===== src/rtl/prog_sequencer.sv =====
// Program sequencer: generates the instruction-fetch address with linear step, jump,
// conditional relative branch and call/return through an internal return-address stack.
module prog_sequencer #(
    parameter int unsigned       ADDR_W      = 16,
    parameter logic [ADDR_W-1:0] RESET_VEC   = '0,
    parameter int unsigned       STACK_DEPTH = 8,
    parameter int unsigned       STEP        = 1,
    localparam int unsigned      DEPTH_W     = $clog2(STACK_DEPTH + 1)
) (
    input  logic               sys_clk,
    input  logic               reset_raw,
    input  logic               enable,
    input  logic [2:0]         op,
    input  logic [ADDR_W-1:0]  target,
    input  logic [ADDR_W-1:0]  offset,
    input  logic               cond,
    input  logic               clear_err,
    output logic [ADDR_W-1:0]  pc_out,
    output logic [DEPTH_W-1:0] depth,
    output logic               overflow,
    output logic               underflow
);

    localparam int unsigned       IDX_W  = (STACK_DEPTH > 1) ? $clog2(STACK_DEPTH) : 1;
    localparam logic [ADDR_W-1:0] STEP_V = ADDR_W'(STEP);
    localparam logic [DEPTH_W-1:0] FULL  = DEPTH_W'(STACK_DEPTH);

    localparam logic [2:0] OpNext   = 3'd0;
    localparam logic [2:0] OpJump   = 3'd1;
    localparam logic [2:0] OpBranch = 3'd2;
    localparam logic [2:0] OpCall   = 3'd3;
    localparam logic [2:0] OpRet    = 3'd4;

    if (STACK_DEPTH < 1) begin : g_bad_depth
        $error("prog_sequencer: STACK_DEPTH must be at least 1");
    end
    if (ADDR_W < 32 && STEP >= (32'd1 << ADDR_W)) begin : g_bad_step
        $error("prog_sequencer: STEP must be below 2**ADDR_W");
    end

    logic [ADDR_W-1:0]  pc_q, pc_d;
    logic [DEPTH_W-1:0] depth_q, depth_d;
    logic               overflow_q, overflow_d;
    logic               underflow_q, underflow_d;
    logic               push;
    logic               ovf_set, unf_set;
    logic [ADDR_W-1:0]  pc_step;
    logic [DEPTH_W-1:0] depth_m1;
    logic [IDX_W-1:0]   push_idx, pop_idx;
    logic [ADDR_W-1:0]  stack_q [STACK_DEPTH];

    assign pc_step  = pc_q + STEP_V;
    assign depth_m1 = depth_q - DEPTH_W'(1);
    assign push_idx = depth_q[IDX_W-1:0];
    assign pop_idx  = depth_m1[IDX_W-1:0];

    always_comb begin
        pc_d    = pc_q;
        depth_d = depth_q;
        push    = 1'b0;
        ovf_set = 1'b0;
        unf_set = 1'b0;
        if (enable) begin
            case (op)
                OpNext:   pc_d = pc_step;
                OpJump:   pc_d = target;
                OpBranch: pc_d = cond ? (pc_q + offset) : pc_step;
                OpCall: begin
                    if (depth_q != FULL) begin
                        push    = 1'b1;
                        depth_d = depth_q + DEPTH_W'(1);
                        pc_d    = target;
                    end else begin
                        // Call suppressed on a full stack; fall through as NEXT.
                        ovf_set = 1'b1;
                        pc_d    = pc_step;
                    end
                end
                OpRet: begin
                    if (depth_q != '0) begin
                        depth_d = depth_m1;
                        pc_d    = stack_q[pop_idx];
                    end else begin
                        unf_set = 1'b1;
                        pc_d    = pc_step;
                    end
                end
                default: ;
            endcase
        end
        // A new error wins over a same-cycle clear.
        overflow_d  = (overflow_q & ~clear_err) | ovf_set;
        underflow_d = (underflow_q & ~clear_err) | unf_set;
    end

    always_ff @(posedge sys_clk or negedge reset_raw) begin
        if (!reset_raw) begin
            pc_q        <= RESET_VEC;
            depth_q     <= '0;
            overflow_q  <= 1'b0;
            underflow_q <= 1'b0;
        end else begin
            pc_q        <= pc_d;
            depth_q     <= depth_d;
            overflow_q  <= overflow_d;
            underflow_q <= underflow_d;
        end
    end

    // Stack storage needs no reset; only entries below depth are ever read.
    always_ff @(posedge sys_clk) begin
        if (push) begin
            stack_q[push_idx] <= pc_step;
        end
    end

    assign pc_out    = pc_q;
    assign depth     = depth_q;
    assign overflow  = overflow_q;
    assign underflow = underflow_q;

endmodule


===== config.mk =====
export PLATFORM = asap7
export DESIGN_NAME = prog_sequencer
export DESIGN_NICKNAME = d
export VERILOG_FILES = /design/src/rtl/prog_sequencer.sv
export SDC_FILE = /design/constraint.sdc
export NUM_CORES = 1
export LEC_CHECK = 0
export ABC_CLOCK_PERIOD_IN_PS = 590
export BUFFER_PORTS_ARGS = -buffer_cell BUFx2_ASAP7_75t_R
export CAP_MARGIN = 20
export CORE_MARGIN = 1
export CORE_UTILIZATION = 25
export CORNER = TC
export DETAILED_ROUTE_END_ITERATION = 12
export PLACE_DENSITY = 0.41
export REMOVE_ABC_BUFFERS = 1
export SYNTH_ARGS = -nofsm -noshare
export SYNTH_HDL_FRONTEND = slang
export SYNTH_SLANG_ARGS = --single-unit

===== constraint.sdc =====
# times in ps, capacitances in fF
create_clock -name sys_clk -period 590 [get_ports sys_clk]
set_input_delay 59 -clock sys_clk [delete_from_list [all_inputs] [get_ports sys_clk]]
set_output_delay 59 -clock sys_clk [all_outputs]
set_load 2 [all_outputs]

==> results of run 1 <==
## cell families (layout without fill, tap and decap cells)
logic type	count (synthesis)	after routing	synth area share
DFF	150	150	0.368
adders and majority gates	4	4	0.00423
buffers and inverters	129	177	0.0591
other	1	22	0.000353
and+or+nand+nor	298	298	0.214
AOI/OAI and AO/OA	337	337	0.298
xor gates and xnor gates	43	43	0.0556
## layout make-up
type                    instances  share of cell area
flip-flops and latches        150               0.331
well taps                     164              0.0346
multi-input cells             682               0.514
repair buffers                 74              0.0412
inverters                      72              0.0228
clock inverters                 6             0.00317
clock buffers                  25              0.0468
tie cells                      22             0.00697
## timing repair
item                                   in CTS  in global routing
hold buffers                                1                  0
resized for setup                           0                  0
endpoints found under the hold margin      22                  0
## metal layers
layer / share of wire / track usage / vias to the layer above
M4: 0.049 / 0.0147 / 42
M7: 0 / 0 / -
M5: 0.015 / 0.0147 / 0
M6: 0 / 0 / 0
M1: - / - / 3438
M3: 0.48 / 0.138 / 322
M2: 0.46 / 0.171 / 5080
## registers in the layout (all words and copies together) (netlist names)
signal / count
stack_q: 128
pc_out: 16
depth: 4
overflow: 1
underflow: 1
## worst max-delay path by stage
stage,startpoint,to,slack [ps]
4_1_cts,pc_out[1],pc_out[14],121
3_3_place_gp,pc_out[1],pc_out[14],135
5_1_grt,pc_out[1],pc_out[14],108
3_5_place_dp,pc_out[1],pc_out[14],129
2_1_floorplan,depth[1],pc_out[11],-65
6_report,pc_out[1],pc_out[14],123
## layout by cell type (no fill, tap or decap), types with 3 or more instances in the layout
cell type / n
AND2x2: 59
AND3x1: 27
AND4x1: 4
AO211x2: 3
AO21x1: 166
AO221x1: 25
AO22x1: 6
AO32x1: 7
AOI211x1: 4
AOI21x1: 8
AOI22x1: 6
BUFx10: 3
BUFx16f: 16
BUFx2: 63
BUFx3: 10
BUFx4f: 4
DFFASRHQNx1: 22
DFFHQNx1: 128
INVx1: 72
INVx3: 6
MAJx2: 4
NAND2x1: 59
NAND3x1: 4
NOR2x1: 103
OA211x2: 36
OA21x2: 32
OA222x2: 9
OA22x2: 10
OAI21x1: 13
OAI22x1: 9
OR2x2: 20
OR3x1: 16
OR5x1: 3
TIEHIx1: 22
XNOR2x2: 39
XOR2x2: 4
## power by group through the flow
stage          combinational, mW  sequential (mW)  clock (mW)
5_1_grt                    0.882            0.645       0.381
2_1_floorplan              0.658            0.662           0
3_3_place_gp               0.842            0.646           0
4_1_cts                    0.844            0.637       0.370
3_5_place_dp               0.839            0.645           0
6_report                   0.837            0.636       0.363
## stage by stage
step	hold slack (ps)	setup WS, ps	utilization	setup TNS (ps)
2_1_floorplan	37.8	-65.1	-	-616
3_3_place_gp	64.9	135	0.267	0
3_5_place_dp	64.9	129	0.267	0
4_1_cts	6.81	121	0.281	0
5_1_grt	2.18	108	0.281	0
6_report	5.92	123	0.281	0
==> results_dict.tcl, run 1 <==
set metrics [dict create \
    place_area_um2 131 \
    drive_gt1_frac 0.313 \
    combPwrFrac 0.456 \
    synthToLayoutAreaGrowth_pct 11.4 \
    clockRootBuffer "BUFx8" \
    seq_power_share 0.346 \
    multi_input_area_um2 70.9 \
    nets 1059 \
    gr-total-overflow 0 \
    clkTransAtPathRegs_ps 13 \
    p_sw_mw 0.656 \
    cp-start-kind "flip-flop" \
    finalHoldViolations 0 \
    fin_crit_ps 467 \
    synthArstFlopShare 0.147 \
    power.total_mw 1.84 \
    first_pass_iters 4 \
    cts_tree "built" \
    ir_drop_v 0.00287 \
    r2r-start "pc_out[1]" \
    max_freq_mhz 2140 \
    critPathKind "reg2reg" \
    drv_slew 0 \
    cpLargestDelayFamily "simple AND/OR/NAND/NOR gates" \
    clkPwrFrac 0.198 \
    regArea_um2 45.7 \
    std_cell_rows 82 \
    drv_cap 0 \
    wl_m4_um 167 \
    switching_share 0.357 \
    drt_iter0_markers 228 \
    reg2regPathDepth 8 \
    fin_area_um2 138 \
    yosysWarnings 1 \
    fillers 2230 \
    regToRegSetupSlack_ps 123 \
    setup_violations 0 \
    min_period_over_period 0.792 \
    diodes 0 \
    die_y_um 24.3 \
    ys_ff_latch 150 \
    ioPinCount 62 \
    via_per_inst 7.43 \
    dieArea_um2 589 \
    clock_path_buffers 2 \
    cts.htree.levels 4 \
    cp_slowest_cell "DFFASRHQNx1" \
    yosys.cell_count.top_type "AO21x1" \
    slew_headroom 0.500 \
    p_per_area_nw_per_um2 13300 \
    numCtsBuffers 17 \
    drcViolationCount 0 \
    final_antenna_net_count 0 \
    ys_types 36 \
    dpl.hpwl_mm 2.39 \
    gp_congestion 0.551 \
    synth_top_area_frac 0.301 \
    m3WireLength_mm 1.62 \
    p_int_mw 1.18 \
    grt_setup_unrepaired "no" \
    port_buffers 61 \
    vias 8882 \
    clock_latency_ps 80 \
    critPathMaxFanout 9 \
    arrival_ps 525 \
    routed_wl_mm 3.38 \
    worst_setup_path_end_kind "flip-flop" \
    required_ps 648 \
    finClkSkew_ps 8.19 \
    cp_common_cell "OR5x1" \
    yosysTopAreaCell "DFFHQNx1" \
    path_depth 8 \
    worst_slew_pin_slew_ps 160 \
    hp-class "in2async" \
    ys_seq_area_frac 0.368 \
    instances_no_fill 1195 \
    ys_top_cells_by_area "DFFHQNx1 30%, AO21x1 12%, NOR2x1 7.3%" \
    grt_max_degree 39 \
    netlist_top_cells_count "166 x AO21x1, 128 x DFFHQNx1, 103 x NOR2x1" \
    grt_pass1_wl_mm 4.91 \
    r2r_end "pc_out[14]" \
    synthFlopType "DFFHQNx1" \
    status "complete, no violations" \
    dp_cells 1163 \
    gr-usage-all-layers 0.0696 \
    grt_pass1_vias 7792 \
    path_cells "OR5x1, OR5x1, OR5x1, NOR2x1, XNOR2x2, AO221x1, AO211x2, AND3x2" \
    path_buf_inv 0 \
    cts_sinks 150 \
    mappedNetlistArea_um2 124 \
    avgSynthCellArea_um2 0.129 \
    start_util 0.252 \
    wl_m2_mm 1.54 \
    die_w_um 24.3 \
    postCtsSetupRepairBufs 0 \
    cpPeakStageDelay_ps 75 \
    wl_per_cell_um 2.83 \
    syn_inst 962 \
    core_area_um2 491 \
    p_leak_nw 109 \
]
(Power assumes the default switching activity.)
==> inputs of run 2 (changes only) <==
--- a/config.mk
+++ b/config.mk
@@ -5,14 +5,14 @@
 export SDC_FILE = /design/constraint.sdc
 export NUM_CORES = 1
 export LEC_CHECK = 0
-export ABC_CLOCK_PERIOD_IN_PS = 590
+export ABC_CLOCK_PERIOD_IN_PS = 420
 export BUFFER_PORTS_ARGS = -buffer_cell BUFx2_ASAP7_75t_R
 export CAP_MARGIN = 20
 export CORE_MARGIN = 1
 export CORE_UTILIZATION = 25
 export CORNER = TC
 export DETAILED_ROUTE_END_ITERATION = 12
-export PLACE_DENSITY = 0.41
+export PLACE_DENSITY = 0.42
 export REMOVE_ABC_BUFFERS = 1
 export SYNTH_ARGS = -nofsm -noshare
 export SYNTH_HDL_FRONTEND = slang
==> constraint.sdc (replaced) <==
# times in ps, capacitances in fF
create_clock -name sys_clk -period 420 [get_ports sys_clk]
set_input_delay 42 -clock sys_clk [delete_from_list [all_inputs] [get_ports sys_clk]]
set_output_delay 42 -clock sys_clk [all_outputs]
set_load 2 [all_outputs]
==> results_dict.tcl, run 2 (synthesis gave the netlist of run 1 again) <==
set metrics [dict create \
    ir_drop_v 0.00530 \
    die_w_um 24.3 \
    core_area_um2 491 \
    port_buffers 61 \
    drcViolationCount 0 \
    finClkSkew_ps 6.08 \
    final_common_cell "AO21x1" \
    grt_setup_unrepaired "no" \
    dieArea_um2 589 \
    p_per_area_nw_per_um2 18700 \
    grt_pass1_vias 8107 \
    max_freq_mhz 2510 \
    numCtsBuffers 17 \
    gr-usage-all-layers 0.0696 \
    p_leak_nw 116 \
    dpl.hpwl_mm 2.49 \
    arrival_ps 457 \
    die_y_um 24.3 \
    required_ps 478 \
    seq_power_share 0.333 \
    routed_wl_mm 3.40 \
    slew_headroom 0.600 \
    diodes 0 \
    worst_setup_path_end_kind "flip-flop" \
    setup.worst_path.start "pc_out[4]" \
    drt_iter0_markers 191 \
    top_register "stack_q" \
    finalHoldViolations 0 \
    clock_latency_ps 79 \
    cp-start-kind "flip-flop" \
    clockRootBuffer "BUFx8" \
    drive_gt1_frac 0.340 \
    place_area_um2 134 \
    regToRegSetupSlack_ps 22 \
    reg2regPathDepth 8 \
    via_per_inst 7.42 \
    drv_cap 0 \
    clkPwrFrac 0.204 \
    hp-class "in2async" \
    largest_reg_flops 128 \
    vias 9173 \
    m3WireLength_mm 1.64 \
    crit_end "pc_out[14]" \
    grt_pass1_wl_mm 4.94 \
    setup_violations 0 \
    combPwrFrac 0.464 \
    first_pass_iters 4 \
    gr-total-overflow 0 \
    critPathKind "reg2reg" \
    fin_area_um2 142 \
    critPathMaxFanout 4 \
    status "complete, no violations" \
    worst_slew_pin_slew_ps 128 \
    whs_ps 5.97 \
    p_sw_mw 0.943 \
    p_int_mw 1.72 \
    fin_crit_ps 398 \
    min_period_over_period 0.949 \
    start_util 0.252 \
    wl_per_cell_um 2.75 \
    drv_slew 0 \
    clock_path_buffers 2 \
    cts_tree "built" \
    post_cts_resize_count 0 \
    cts.htree.levels 4 \
    wl_m4_um 189 \
    synthToLayoutAreaGrowth_pct 14.7 \
    final_cell_mix "166 x AO21x1, 128 x DFFHQNx1, 103 x NOR2x1" \
    r2r_end "pc_out[14]" \
    ioPinCount 62 \
    std_cell_rows 82 \
    wl_m2_mm 1.52 \
    nets 1099 \
    cts_sinks 150 \
    clkTransAtPathRegs_ps 13 \
    grt_max_degree 39 \
    switching_share 0.354 \
    gp_congestion 0.559 \
    r2r-start "pc_out[4]" \
    final_antenna_net_count 0 \
]
-- run 2: metal layers --
| layer | up-vias | part of all wire | track usage |
|---|---|---|---|
| M1 | 3519 | - | - |
| M2 | 5222 | 0.45 | 0.169 |
| M3 | 394 | 0.48 | 0.140 |
| M4 | 38 | 0.056 | 0.0142 |
| M5 | 0 | 0.015 | 0.0150 |
| M6 | 0 | 0 | 0 |
| M7 | - | 0 | 0 |
-- run 2: repair_timing --
item,in CTS,in global routing
endpoints found under the hold margin,24,0
hold buffers,5,0
setup buffers,0,0
-- run 2: worst max-delay path, stage by stage (launching register included) --
cell and delay (ps):
DFFASRHQNx1 60, OR5x1 55, OR5x1 58, OR5x1 65, NOR2x1 21, XNOR2x2 29, AO221x1 36, AO211x2 27
AND3x2 27
-- run 2: per-stage QoR --
step	worst slack [ps]	cells	setup TNS, ps	power, mW	utilization
final	21.6	1236	0	2.66	0.289
after CTS	20.0	1236	0	2.68	0.289
after floorplan	-235	926	-14072	1.86	-
after global placement	26.6	1199	0	2.14	0.274
after detailed placement	25.0	1199	0	2.13	0.274
after global routing	7.68	1236	0	2.76	0.289
-- run 2: power by group through the flow --
| stage | Clock, mW | Sequential (mW) | Combinational [mW] |
|---|---|---|---|
| after floorplan | 0 | 0.931 | 0.924 |
| after global placement | 0 | 0.902 | 1.24 |
| after global routing | 0.564 | 0.898 | 1.30 |
| after detailed placement | 0 | 0.899 | 1.23 |
| after CTS | 0.552 | 0.888 | 1.24 |
| final | 0.543 | 0.886 | 1.24 |
-- run 2: how the worst min path moves through the flow --
stage                       endpoint  slack, ps  cells after the start
after floorplan             depth[0]         21                      0
after global placement    pc_out[13]         62                      1
after detailed placement  pc_out[13]         63                      1
after CTS                 pc_out[13]          6                      3
after global routing      pc_out[13]          7                      3
final                     pc_out[15]          6                      3
-- run 2: area by class of cell --
cell class | count | area [um^2]
Clock buffer | 24 | 6.72
Clock inverter | 8 | 0.700
Fill cell | 2249 | 349
Inverter | 72 | 3.15
Multi-Input combinational cell | 682 | 70.9
Sequential cell | 150 | 45.7
Tap cell | 164 | 4.78
Tie cell | 22 | 0.962
Timing Repair Buffer | 114 | 9.30
==> inputs of run 3 (changes only) <==
--- a/config.mk
+++ b/config.mk
@@ -8,7 +8,7 @@
 export ABC_CLOCK_PERIOD_IN_PS = 420
 export BUFFER_PORTS_ARGS = -buffer_cell BUFx2_ASAP7_75t_R
 export CAP_MARGIN = 20
-export CORE_MARGIN = 1
+export CORE_MARGIN = 1.2
 export CORE_UTILIZATION = 25
 export CORNER = TC
 export DETAILED_ROUTE_END_ITERATION = 12
==> results_dict.tcl, run 3 (synthesis gave the netlist of run 1 again) <==
set metrics [dict create \
    status "complete, no violations" \
    worst_setup_path_end_kind "flip-flop" \
    fin_area_um2 142 \
    cpLargestDelayFamily "simple AND/OR/NAND/NOR gates" \
    wl_m4_um 164 \
    whs_ps 9.20 \
    critPathMaxFanout 4 \
    drt_iter0_markers 174 \
    gr-usage-all-layers 0.0666 \
    final_antenna_net_count 0 \
    first_pass_iters 4 \
    cts_sinks 150 \
    max_freq_mhz 2520 \
    power.total_mw 2.69 \
    r2r-start "pc_out[4]" \
    synthToLayoutAreaGrowth_pct 14.8 \
    fin_crit_ps 397 \
    die_y_um 24.7 \
    largest_reg_flops 128 \
    drive_gt1_frac 0.335 \
    dieArea_um2 608 \
    p_leak_nw 116 \
    grt_pass1_vias 7921 \
    worst_slew_pin_slew_ps 142 \
    ioPinCount 62 \
    cts_tree "built" \
    numCtsBuffers 17 \
    finalHoldViolations 0 \
    drcViolationCount 0 \
    cp_slowest_cell "OR5x1" \
    dp_slack_ps 25.7 \
    cp_common_cell "OR5x1" \
    grt_setup_unrepaired "no" \
    clockRootBuffer "BUFx8" \
    nets 1092 \
    top_register "stack_q" \
    port_buffers 61 \
    gr-total-overflow 0 \
    gp_congestion 0.545 \
    path_buf_inv 0 \
    clock_latency_ps 80 \
    reg2regPathDepth 8 \
    setup_violations 0 \
    r2r_end "pc_out[14]" \
    drv_cap 0 \
    place_area_um2 134 \
    finClkSkew_ps 6.22 \
    wl_m2_mm 1.59 \
    regToRegSetupSlack_ps 23 \
    layout_setup_ws_ps 22.7 \
    final_cell_mix "166 x AO21x1, 128 x DFFHQNx1, 103 x NOR2x1" \
    start_util 0.255 \
    wl_per_cell_um 2.75 \
    fillers 2223 \
    m3WireLength_mm 1.57 \
    cpPeakStageDelay_ps 65 \
    grt_pass1_wl_mm 4.95 \
    diodes 0 \
    cts.htree.levels 4 \
    core_area_um2 485 \
    arrival_ps 456 \
    clkTransAtPathRegs_ps 13 \
    drv_slew 0 \
    ir_drop_v 0.00506 \
    std_cell_rows 81 \
    hp-class "in2async" \
    path_cells "OR5x1, OR5x1, OR5x1, NOR2x1, XNOR2x2, AO221x1, AO211x2, AND3x2" \
    slew_headroom 0.556 \
    p_per_area_nw_per_um2 18900 \
    cp-start-kind "flip-flop" \
    final_common_cell "AO21x1" \
    postCtsSetupRepairBufs 0 \
    clock_path_buffers 2 \
    routed_wl_mm 3.38 \
    finalSetupTns_ps 0 \
    min_period_over_period 0.946 \
    via_per_inst 7.35 \
    vias 9019 \
    grt_max_degree 60 \
    dpl.hpwl_mm 2.43 \
    required_ps 479 \
    die_w_um 24.7 \
    critPathKind "reg2reg" \
]
run 3: per-stage QoR:
step / util / cells
global route: 0.293 / 1227
CTS: 0.293 / 1227
floorplan: - / 926
global placement: 0.276 / 1190
detailed placement: 0.276 / 1190
finish: 0.293 / 1227
run 3: where the power goes:
part | total (mW) | switching, mW | internal, mW | leakage, nW
logic | 1.23 | 0.612 | 0.618 | 71.2
clock network | 0.583 | 0.198 | 0.385 | 12.4
registers | 0.878 | 0.126 | 0.751 | 32.7
total | 2.69 | 0.937 | 1.75 | 116
run 3: final cells by class:
class	instances	area, um^2	share of cell area
Clock buffer	25	7.46	0.0525
Multi-Input combinational cell	682	70.9	0.498
Tie cell	22	0.962	0.00676
Tap cell	162	4.72	0.0332
Timing Repair Buffer	107	8.86	0.0623
Inverter	72	3.15	0.0221
Sequential cell	150	45.7	0.321
Clock inverter	7	0.554	0.00389
run 3: worst max path at each step:
| stage | startpoint | to | cells past startpoint |
|---|---|---|---|
| 2_1_floorplan | depth[1] | pc_out[11] | 8 |
| 3_3_place_gp | pc_out[3] | pc_out[14] | 8 |
| 3_5_place_dp | pc_out[4] | pc_out[14] | 8 |
| 4_1_cts | pc_out[4] | pc_out[14] | 8 |
| 5_1_grt | pc_out[4] | pc_out[14] | 8 |
| 6_report | pc_out[4] | pc_out[14] | 8 |
run 3: worst register-to-register path: cells and delay by family (launching register included):
kind / cells / stage delay (ps)
AO/OA/AOI/OAI: 2 / 63
XOR/XNOR: 1 / 29
flip-flops: 1 / 60
AND/OR/NAND/NOR: 5 / 225
run 3: per-layer routing:
layer,part of all wire,track usage
M7,0,0
M6,0,0
M5,0.016,0.0137
M4,0.049,0.0171
M3,0.46,0.128
M2,0.47,0.166
run 3: what timing repair did:
item,4_1_cts,5_1_grt
hold buffers,5,0
hold endpoints to repair,24,0
gates resized for setup,0,0
